$ cat src/rtl/read_operands.sv
// Operand fetch engine: issues NUM_OPERANDS sequential reads from a base address and steers
// each latency-delayed return into its own slot. Optional macro: READ_OPERANDS_CLEAR_EN.
module read_operands #(
    parameter int unsigned SIZE_DATA    = 8,
    parameter int unsigned SIZE_ADDR    = 8,
    parameter int unsigned NUM_OPERANDS = 2,
    parameter int unsigned RD_LATENCY   = 1
) (
    input  logic                              i_clk,
    input  logic                              i_rst_n,
    input  logic                              i_start,
    input  logic [SIZE_ADDR-1:0]              i_base_addr,
    input  logic [SIZE_DATA-1:0]              i_data,
    output logic                              o_rd_en,
    output logic [SIZE_ADDR-1:0]              o_rd_addr,
    output logic [NUM_OPERANDS*SIZE_DATA-1:0] o_data,
    output logic                              o_busy,
    output logic                              o_done
);

    localparam int unsigned CntW = (NUM_OPERANDS > 1) ? $clog2(NUM_OPERANDS) : 1;
    localparam logic [CntW-1:0] LastIdx = CntW'(NUM_OPERANDS - 1);

    typedef enum logic [1:0] {StIdle, StIssue, StWait, StDone} state_e;

    state_e               state_q, state_d;
    logic [SIZE_ADDR-1:0] base_q, base_d;
    logic [CntW-1:0]      cnt_q, cnt_d;
    logic                 rd_en_q, rd_en_d;
    logic [SIZE_ADDR-1:0] rd_addr_q, rd_addr_d;
    logic                 busy_q, busy_d;
    logic                 done_q, done_d;
    logic [RD_LATENCY-1:0] pipe_vld_q, pipe_vld_d;
    logic [CntW-1:0]      pipe_slot_q [RD_LATENCY];
    logic [CntW-1:0]      pipe_slot_d [RD_LATENCY];
    logic [SIZE_DATA-1:0] data_q [NUM_OPERANDS];
    logic [SIZE_DATA-1:0] data_d [NUM_OPERANDS];

    logic            accept;
    logic            ret_vld;
    logic [CntW-1:0] ret_slot;

    assign accept   = ((state_q == StIdle) || (state_q == StDone)) && i_start;
    assign ret_vld  = pipe_vld_q[RD_LATENCY-1];
    assign ret_slot = pipe_slot_q[RD_LATENCY-1];

    // State register
    always_ff @(posedge i_clk or negedge i_rst_n) begin
        if (!i_rst_n) begin
            state_q <= StIdle;
            base_q  <= '0;
            cnt_q   <= '0;
        end else begin
            state_q <= state_d;
            base_q  <= base_d;
            cnt_q   <= cnt_d;
        end
    end

    // Next-state logic
    always_comb begin
        state_d = state_q;
        base_d  = base_q;
        cnt_d   = cnt_q;
        unique case (state_q)
            StIdle, StDone: begin
                if (accept) begin
                    state_d = StIssue;
                    base_d  = i_base_addr;
                    cnt_d   = '0;
                end else begin
                    state_d = StIdle;
                end
            end
            StIssue: begin
                if (cnt_q == LastIdx) begin
                    state_d = StWait;
                end else begin
                    cnt_d = cnt_q + 1'b1;
                end
            end
            StWait: begin
                if (ret_vld && (ret_slot == LastIdx)) begin
                    state_d = StDone;
                end
            end
            default: state_d = StIdle;
        endcase
    end

    // Outputs are decoded from the next state so they come straight out of flops.
    always_comb begin
        rd_en_d   = (state_d == StIssue);
        rd_addr_d = rd_addr_q;
        if (state_d == StIssue) begin
            rd_addr_d = base_d + SIZE_ADDR'(cnt_d);
        end
        busy_d = (state_d == StIssue) || (state_d == StWait);
        done_d = (state_d == StDone);
    end

    // Return tracking and operand capture
    always_comb begin
        pipe_vld_d[0]  = rd_en_q;
        pipe_slot_d[0] = cnt_q;
        for (int j = 1; j < int'(RD_LATENCY); j++) begin
            pipe_vld_d[j]  = pipe_vld_q[j-1];
            pipe_slot_d[j] = pipe_slot_q[j-1];
        end
        for (int k = 0; k < int'(NUM_OPERANDS); k++) begin
            data_d[k] = data_q[k];
`ifdef READ_OPERANDS_CLEAR_EN
            if (accept) begin
                data_d[k] = '0;
            end
`endif
            if (ret_vld && (ret_slot == CntW'(k))) begin
                data_d[k] = i_data;
            end
        end
    end

    always_ff @(posedge i_clk or negedge i_rst_n) begin
        if (!i_rst_n) begin
            rd_en_q    <= 1'b0;
            rd_addr_q  <= '0;
            busy_q     <= 1'b0;
            done_q     <= 1'b0;
            pipe_vld_q <= '0;
            for (int j = 0; j < int'(RD_LATENCY); j++) begin
                pipe_slot_q[j] <= '0;
            end
            for (int k = 0; k < int'(NUM_OPERANDS); k++) begin
                data_q[k] <= '0;
            end
        end else begin
            rd_en_q    <= rd_en_d;
            rd_addr_q  <= rd_addr_d;
            busy_q     <= busy_d;
            done_q     <= done_d;
            pipe_vld_q <= pipe_vld_d;
            for (int j = 0; j < int'(RD_LATENCY); j++) begin
                pipe_slot_q[j] <= pipe_slot_d[j];
            end
            for (int k = 0; k < int'(NUM_OPERANDS); k++) begin
                data_q[k] <= data_d[k];
            end
        end
    end

    for (genvar k = 0; k < int'(NUM_OPERANDS); k++) begin : g_out
        assign o_data[k*SIZE_DATA +: SIZE_DATA] = data_q[k];
    end

    assign o_rd_en   = rd_en_q;
    assign o_rd_addr = rd_addr_q;
    assign o_busy    = busy_q;
    assign o_done    = done_q;

endmodule

$ cat config.mk
export PLATFORM = asap7
export DESIGN_NAME = read_operands
export DESIGN_NICKNAME = d
export VERILOG_FILES = /design/src/rtl/read_operands.sv
export SDC_FILE = /design/constraint.sdc
export NUM_CORES = 1
export LEC_CHECK = 0
export ABC_AREA = 0
export ABC_CLOCK_PERIOD_IN_PS = 205
export CORE_AREA = 1 1 10.8 11
export CORNER = BC
export CTS_BUF_LIST = BUFx4_ASAP7_75t_R
export CTS_CLUSTER_SIZE = 16
export DETAILED_ROUTE_END_ITERATION = 6
export DIE_AREA = 0 0 11.8 12
export DONT_BUFFER_PORTS = 1
export GPL_ROUTABILITY_DRIVEN = 0
export PLACE_DENSITY = 0.45
export SKIP_LAST_GASP = 1
export SLEW_MARGIN = 20
export SYNTH_ARGS = -nofsm -noshare
export SYNTH_HDL_FRONTEND = slang
export SYNTH_SLANG_ARGS = --single-unit
$ cat constraint.sdc
# times in ps, capacitances in fF
create_clock -name i_clk -period 205 [get_ports i_clk]
set_clock_uncertainty 5 [all_clocks]
set_input_delay 20.5 -clock i_clk [delete_from_list [all_inputs] [get_ports i_clk]]
set_output_delay 20.5 -clock i_clk [all_outputs]
set_load 1 [all_outputs]
==> results_dict.tcl, run 1 <==
set metrics [dict create \
    syn_area_sq_um 28.1 \
    vias_per_cell 5.50 \
    die_h_microns 12 \
    worst_slew_pin_slew_ps 133 \
    hold_class "in2reg" \
    postRouteWirelength_microns 590 \
    synth.top_cell.area_share_pct 54.1 \
    drt-initial-drc-count 47 \
    cts_made_buffers 5 \
    grt_pass1_vias 1953 \
    path_class "reg2reg" \
    final_cell_mix "BUFx2, INVx1, DFFASRHQNx1, TIEHIx1, AO21x1" \
    crit_path_top_delay_cell "DFFASRHQNx1" \
    worst_slack_ps 2.76 \
    cts_buffer_depth 2 \
    seq_area_frac_synth_pct 54.1 \
    grt_max_degree 41 \
    core-area_sq_um 95.0 \
    peakVddDrop_mv 8.39 \
    gr-usage-all-layers_pct 5.30 \
    hpwl_microns 407 \
    status "finished clean" \
    synth_top_cells_by_area "DFFASRHQNx1, AO21x1, INVx1" \
    antenna_cells 0 \
    worstPathCellList "XNOR2x1 > NAND2x1 > BUFx3 > AO21x1 > XNOR2x2 > AO21x1" \
    startpoint_type "register" \
    clk_pin_slew_ps 19 \
    area_delta_synth_final_pct 28.8 \
    setup_tns_ps 0 \
    fmax_mhz 4940 \
    slowest_delay_ps 56 \
    relSlewSlack_pct 58.3 \
    cts_tree "built" \
    final_common_cell "BUFx2" \
    r2r_cells 6 \
    m3_length_microns 269 \
    crit_path_frequent_cell "AO21x1" \
    cp_data_required_time_ps 229 \
    period_minus_slack_ps 202 \
    route.layer.m2.wl_microns 234 \
    wl_m4_microns 56 \
    drt_pass1_iterations 2 \
    crit_fanout 6 \
    fin_nets 306 \
    post-route-period-util_pct 98.7 \
    ys_ff_latch 40 \
    port_buffers 0 \
    rows 36 \
    dr_total_vias 1981 \
    die_area_sq_um 142 \
    overflow 0 \
    die_x_microns 11.8 \
    cp.arrival_ps 226 \
    yosys.area.top_type "DFFASRHQNx1" \
    path_delay_family "flip-flops" \
    final_hold_viol_count 0 \
    drive_gt1_share_pct 35.4 \
    setup_violations 0 \
    powerDensity_nw_per_um2 44500 \
    path_depth 6 \
    clock_latency_ps 42 \
    start_util_pct 29.5 \
    yosysWarnings 1 \
    final_core_util_pct 38.0 \
    clock_sinks 40 \
    synth_area_per_cell_sq_um 0.145 \
    io_pins 46 \
    synth_cell_types 30 \
    routedWlPerCell_microns 1.64 \
    power_leakage_nw 16.0 \
    drc 0 \
    grt_pass1_wl_microns 955 \
    worstSetupEndpointType "register" \
    cts_root_buffer "BUFx4" \
    finalPower_mw 1.61 \
    worst-path-buf-inv 1 \
    rsz0062_at_grt "yes" \
    worstHoldPathCells 3 \
    htree_levels 2 \
    synthCells 193 \
    ant_nets 0 \
    cap_viol_max_count 0 \
    place_ws_ps 5.25 \
    slew_viol_final 0 \
]
## cell usage after synthesis, drive strengths merged
cell        n
NAND2       6
OA21        6
AO211       1
XNOR2       3
TIEHI       1
OA211       3
AO32        1
DFFASRHQN  40
BUF         6
OR2         4
NOR2        5
AND5        1
AND3       11
OA31        2
AND4        2
AO22        2
OR4         1
AND2       17
OA22        1
AOI21       2
OR3         3
AO221       2
INV        42
AO21       31
## metal layers
metal	vias up	share of wire, %	global-route usage (%)
M6	0	0	0
M4	34	9.5	2.00
M2	1076	40	11.8
M3	107	46	10.3
M1	764	-	-
M5	0	4.9	1.91
M7	-	0	0
## repair_timing
action                                  in CTS  in global routing
setup buffers                                0                  2
hold buffers                                42                  0
endpoints found under the setup margin       0                  6
resized for setup                            0                  1
endpoints found under the hold margin       67                  0
## registers in the layout (all words and copies together), names as in the netlist
register / cells
o_done: 1
state_q: 2
pipe_slot_q: 1
o_busy: 1
o_rd_en: 1
o_data: 16
pipe_vld_q: 1
o_rd_addr: 8
base_q: 8
cnt_q: 1
## stage by stage
step | area, sq um | hold slack, ps | instances
5_1_grt | 36.1 | 0.893 | 360
2_1_floorplan | 29.8 | -1.40 | 232
4_1_cts | 35.9 | 0.416 | 358
3_3_place_gp | 32.1 | -0.0831 | 308
3_5_place_dp | 32.1 | -0.177 | 308
6_report | 36.1 | 0.872 | 360
## where the power goes
group          total, mW  internal (mW)  switching (mW)
Combinational      0.850          0.442           0.408
Sequential         0.584          0.505          0.0782
Clock              0.173         0.0664           0.107
Total               1.61           1.01           0.593
## cells by family after synthesis
| kind of cell | share of synthesized area (%) |
|---|---|
| AND/OR/NAND/NOR | 15.9 |
| XOR/XNOR | 1.77 |
| other | 0.156 |
| flip-flops | 54.1 |
| AO/OA/AOI/OAI | 19.3 |
| buffers and inverters | 8.84 |
## final timing paths
| path | from | endpoint | slack (ps) |
|---|---|---|---|
| setup / recovery | state_q[1]$_DFF_PN0_ | o_rd_addr[1]$_DFFE_PN0P_ | 3 |
| hold / removal | i_base_addr[4] | base_q[4]$_DFF_PN0_ | 0.9 |
| setup reg to reg | state_q[1]$_DFF_PN0_ | o_rd_addr[1]$_DFFE_PN0P_ | 3 |
| hold reg to reg | o_rd_en$_DFF_PN0_ | pipe_vld_q$_DFF_PN0_ | 31 |
| max in group asynchronous | i_rst_n | base_q[7]$_DFF_PN0_ | 161 |
| min in group asynchronous | i_rst_n | o_data[11]$_DFFE_PN0P_ | 5 |
## worst min-delay path: stages
cell and delay, ps:
BUFx2 11, OA21x2 18, BUFx2 13
## layout make-up
class                           instances  area [sq um]
Multi-Input combinational cell        104          10.4
Tie cell                               40          1.75
Inverter                               42          1.88
Tap cell                               72          2.10
Timing Repair Buffer                   54          4.11
Clock inverter                          3         0.233
Fill cell                             518          58.9
Sequential cell                        40          15.2
Clock buffer                            5         0.510
(Power assumes the default switching activity.)
==> run 2, diff against run 1 <==
--- a/config.mk
+++ b/config.mk
@@ -5,14 +5,14 @@
 export SDC_FILE = /design/constraint.sdc
 export NUM_CORES = 1
 export LEC_CHECK = 0
-export ABC_AREA = 0
-export ABC_CLOCK_PERIOD_IN_PS = 205
-export CORE_AREA = 1 1 10.8 11
+export ABC_AREA = 1
+export ABC_CLOCK_PERIOD_IN_PS = 170
+export CORE_AREA = 1 1 11 11.2
 export CORNER = BC
 export CTS_BUF_LIST = BUFx4_ASAP7_75t_R
 export CTS_CLUSTER_SIZE = 16
 export DETAILED_ROUTE_END_ITERATION = 6
-export DIE_AREA = 0 0 11.8 12
+export DIE_AREA = 0 0 12 12.2
 export DONT_BUFFER_PORTS = 1
 export GPL_ROUTABILITY_DRIVEN = 0
 export PLACE_DENSITY = 0.45
==> constraint.sdc (replaced) <==
# times in ps, capacitances in fF
create_clock -name i_clk -period 170 [get_ports i_clk]
set_clock_uncertainty 5 [all_clocks]
set_input_delay 17 -clock i_clk [delete_from_list [all_inputs] [get_ports i_clk]]
set_output_delay 17 -clock i_clk [all_outputs]
set_load 1 [all_outputs]
==> results_dict.tcl, run 2 <==
set metrics [dict create \
    post-route-period-util_pct 124 \
    drt_pass1_iterations 2 \
    postRouteWirelength_microns 602 \
    powerDensity_nw_per_um2 57600 \
    period_minus_slack_ps 210 \
    io_pins 46 \
    clock_latency_ps 43 \
    synth_top_cells_by_area "DFFASRHQNx1, OAI21x1, INVx1" \
    cts_tree "built" \
    overflow 0 \
    grt_max_degree 41 \
    antenna_cells 0 \
    fin_nets 331 \
    yosysWarnings 1 \
    path_class "reg2reg" \
    setup_tns_ps -361 \
    die_x_microns 12 \
    syn_area_sq_um 29.4 \
    synth.most_common_cell "INVx1" \
    violations "negative hold slack, negative setup slack" \
    setup_violations 14 \
    clk_pin_slew_ps 20 \
    synth_flop_cell "DFFASRHQNx1" \
    synth_common_cells "INVx1, DFFASRHQNx1, AO21x1" \
    whs_ps -17.6 \
    rows 37 \
    dr_total_vias 2047 \
    yosys.area.top_type "DFFASRHQNx1" \
    cts_root_buffer "BUFx4" \
    seq_area_sq_um 15.2 \
    seq_area_frac_synth_pct 51.7 \
    hpwl_microns 439 \
    ys_ff_latch 40 \
    ctsHoldBuffers 40 \
    multi_input_area_sq_um 11.9 \
    area_delta_synth_final_pct 34.8 \
    cts_made_buffers 5 \
    relSlewSlack_pct 57.2 \
    fillers 517 \
    start_util_pct 29.6 \
    slew_viol_final 0 \
    port_buffers 0 \
    die_area_sq_um 146 \
    status "complete, but fails checks" \
    grt_pass1_wl_microns 966 \
    vias_per_cell 5.29 \
    synth_cell_types 26 \
    gr-usage-all-layers_pct 5.16 \
    core-area_sq_um 99.3 \
    worstHoldPathCells 3 \
    crit_fanout 6 \
    worstSetupEndpointType "register" \
    synthCells 202 \
    worst_slew_pin_slew_ps 137 \
    drt-initial-drc-count 26 \
    ant_nets 0 \
    cap_viol_max_count 0 \
    cp_data_required_time_ps 193 \
    finalPower_mw 2.28 \
    final_common_cell "INVx1" \
    die_h_microns 12.2 \
    grt_pass1_vias 2000 \
    drc 0 \
    synth.top_cell.area_share_pct 51.7 \
    clock_sinks 40 \
    synth_area_per_cell_sq_um 0.145 \
    power_leakage_nw 17.5 \
    largest_register_ff_count 16 \
    synthArstFlopShare_pct 100 \
    r2r_cells 8 \
    final_cell_mix "INVx1, DFFASRHQNx1, TIEHIx1, BUFx2, BUFx3" \
    startpoint_type "register" \
    cp.arrival_ps 234 \
    cts_buffer_depth 2 \
    hold_class "in2reg" \
    htree_levels 2 \
    fmax_mhz 4750 \
    drive_gt1_share_pct 32.3 \
    worst_slack_ps -40.3 \
    rsz0062_at_grt "yes" \
    routedWlPerCell_microns 1.56 \
    peakVddDrop_mv 10.6 \
    final_hold_viol_count 2 \
]
[run 2: cell types whose count changed after synthesis, sizes merged, moves of 8 or more]
cell   change
OAI21     +18
NAND2     +12
AND2      -15
AO21       -8
NOR2      +16
[run 2: logic make-up (layout without fill, tap and decap cells)]
family	count (synthesis)	after routing	synth area share [%]
compound gates	52	52	18.6
other cells	1	40	0.149
xor+xnor	2	2	1.14
flops	40	40	51.7
simple gates	57	57	19.8
buf+inv	50	122	8.69
[run 2: worst max-delay path, cell delays in order (launching register included)]
cell and delay [ps]:
DFFASRHQNx1 55, XOR2x2 36, OAI21x1 20, NOR2x2 17, NAND2x2 16, NOR2x2 14, NAND2x2 12, NAND2x1 9
OAI22x1 9
[run 2: routing by layer]
layer,share of wire (%),wire (microns),global-route usage [%],vias to the layer above
M1,-,-,-,804
M2,40,240,10.7,1142
M3,51,307,11.1,80
M5,2.7,16,1.38,0
M4,6.1,37,1.87,21
M6,0,0,0,0
M7,0,0,0,-
[run 2: path summary, 6_finish.rpt]
path / end / from / slack, ps
min in group asynchronous: o_data[9]$_DFFE_PN0P_ / i_rst_n / 1
max reg2reg: o_rd_addr[4]$_DFFE_PN0P_ / state_q[1]$_DFF_PN0_ / -40
min: base_q[4]$_DFF_PN0_ / i_base_addr[4] / -18
max in group asynchronous: base_q[6]$_DFF_PN0_ / i_rst_n / 128
max: o_rd_addr[4]$_DFFE_PN0P_ / state_q[1]$_DFF_PN0_ / -40
min reg2reg: pipe_vld_q$_DFF_PN0_ / o_rd_en$_DFF_PN0_ / 31
[run 2: power breakdown]
group	internal (mW)	switching [mW]
combinational	0.630	0.720
sequential	0.608	0.103
clock	0.0826	0.136
[run 2: timing repair]
item	CTS	global route
endpoints found under the setup margin	18	15
resized for setup	6	4
setup buffers	4	3
pin swaps	5	1
endpoints found under the hold margin	70	2
[run 2: layout make-up]
type / count / share of cell area, %
clock buffer: 5 / 1.29
clock inverter: 3 / 0.663
inverter: 45 / 5.27
multi-input combinational: 111 / 30.0
sequential: 40 / 38.3
tap: 74 / 5.46
tie: 40 / 4.42
timing repair buffer: 69 / 14.5
[run 2: through the flow]
step	util, %	instances	area (sq um)	worst slack (ps)
floorplan	-	241	31.2	-43.0
global placement	35.5	335	35.2	-41.7
detailed placement	35.5	335	35.2	-43.0
CTS	39.7	386	39.4	-39.7
global route	39.9	387	39.6	-47.0
finish	39.9	387	39.6	-40.3
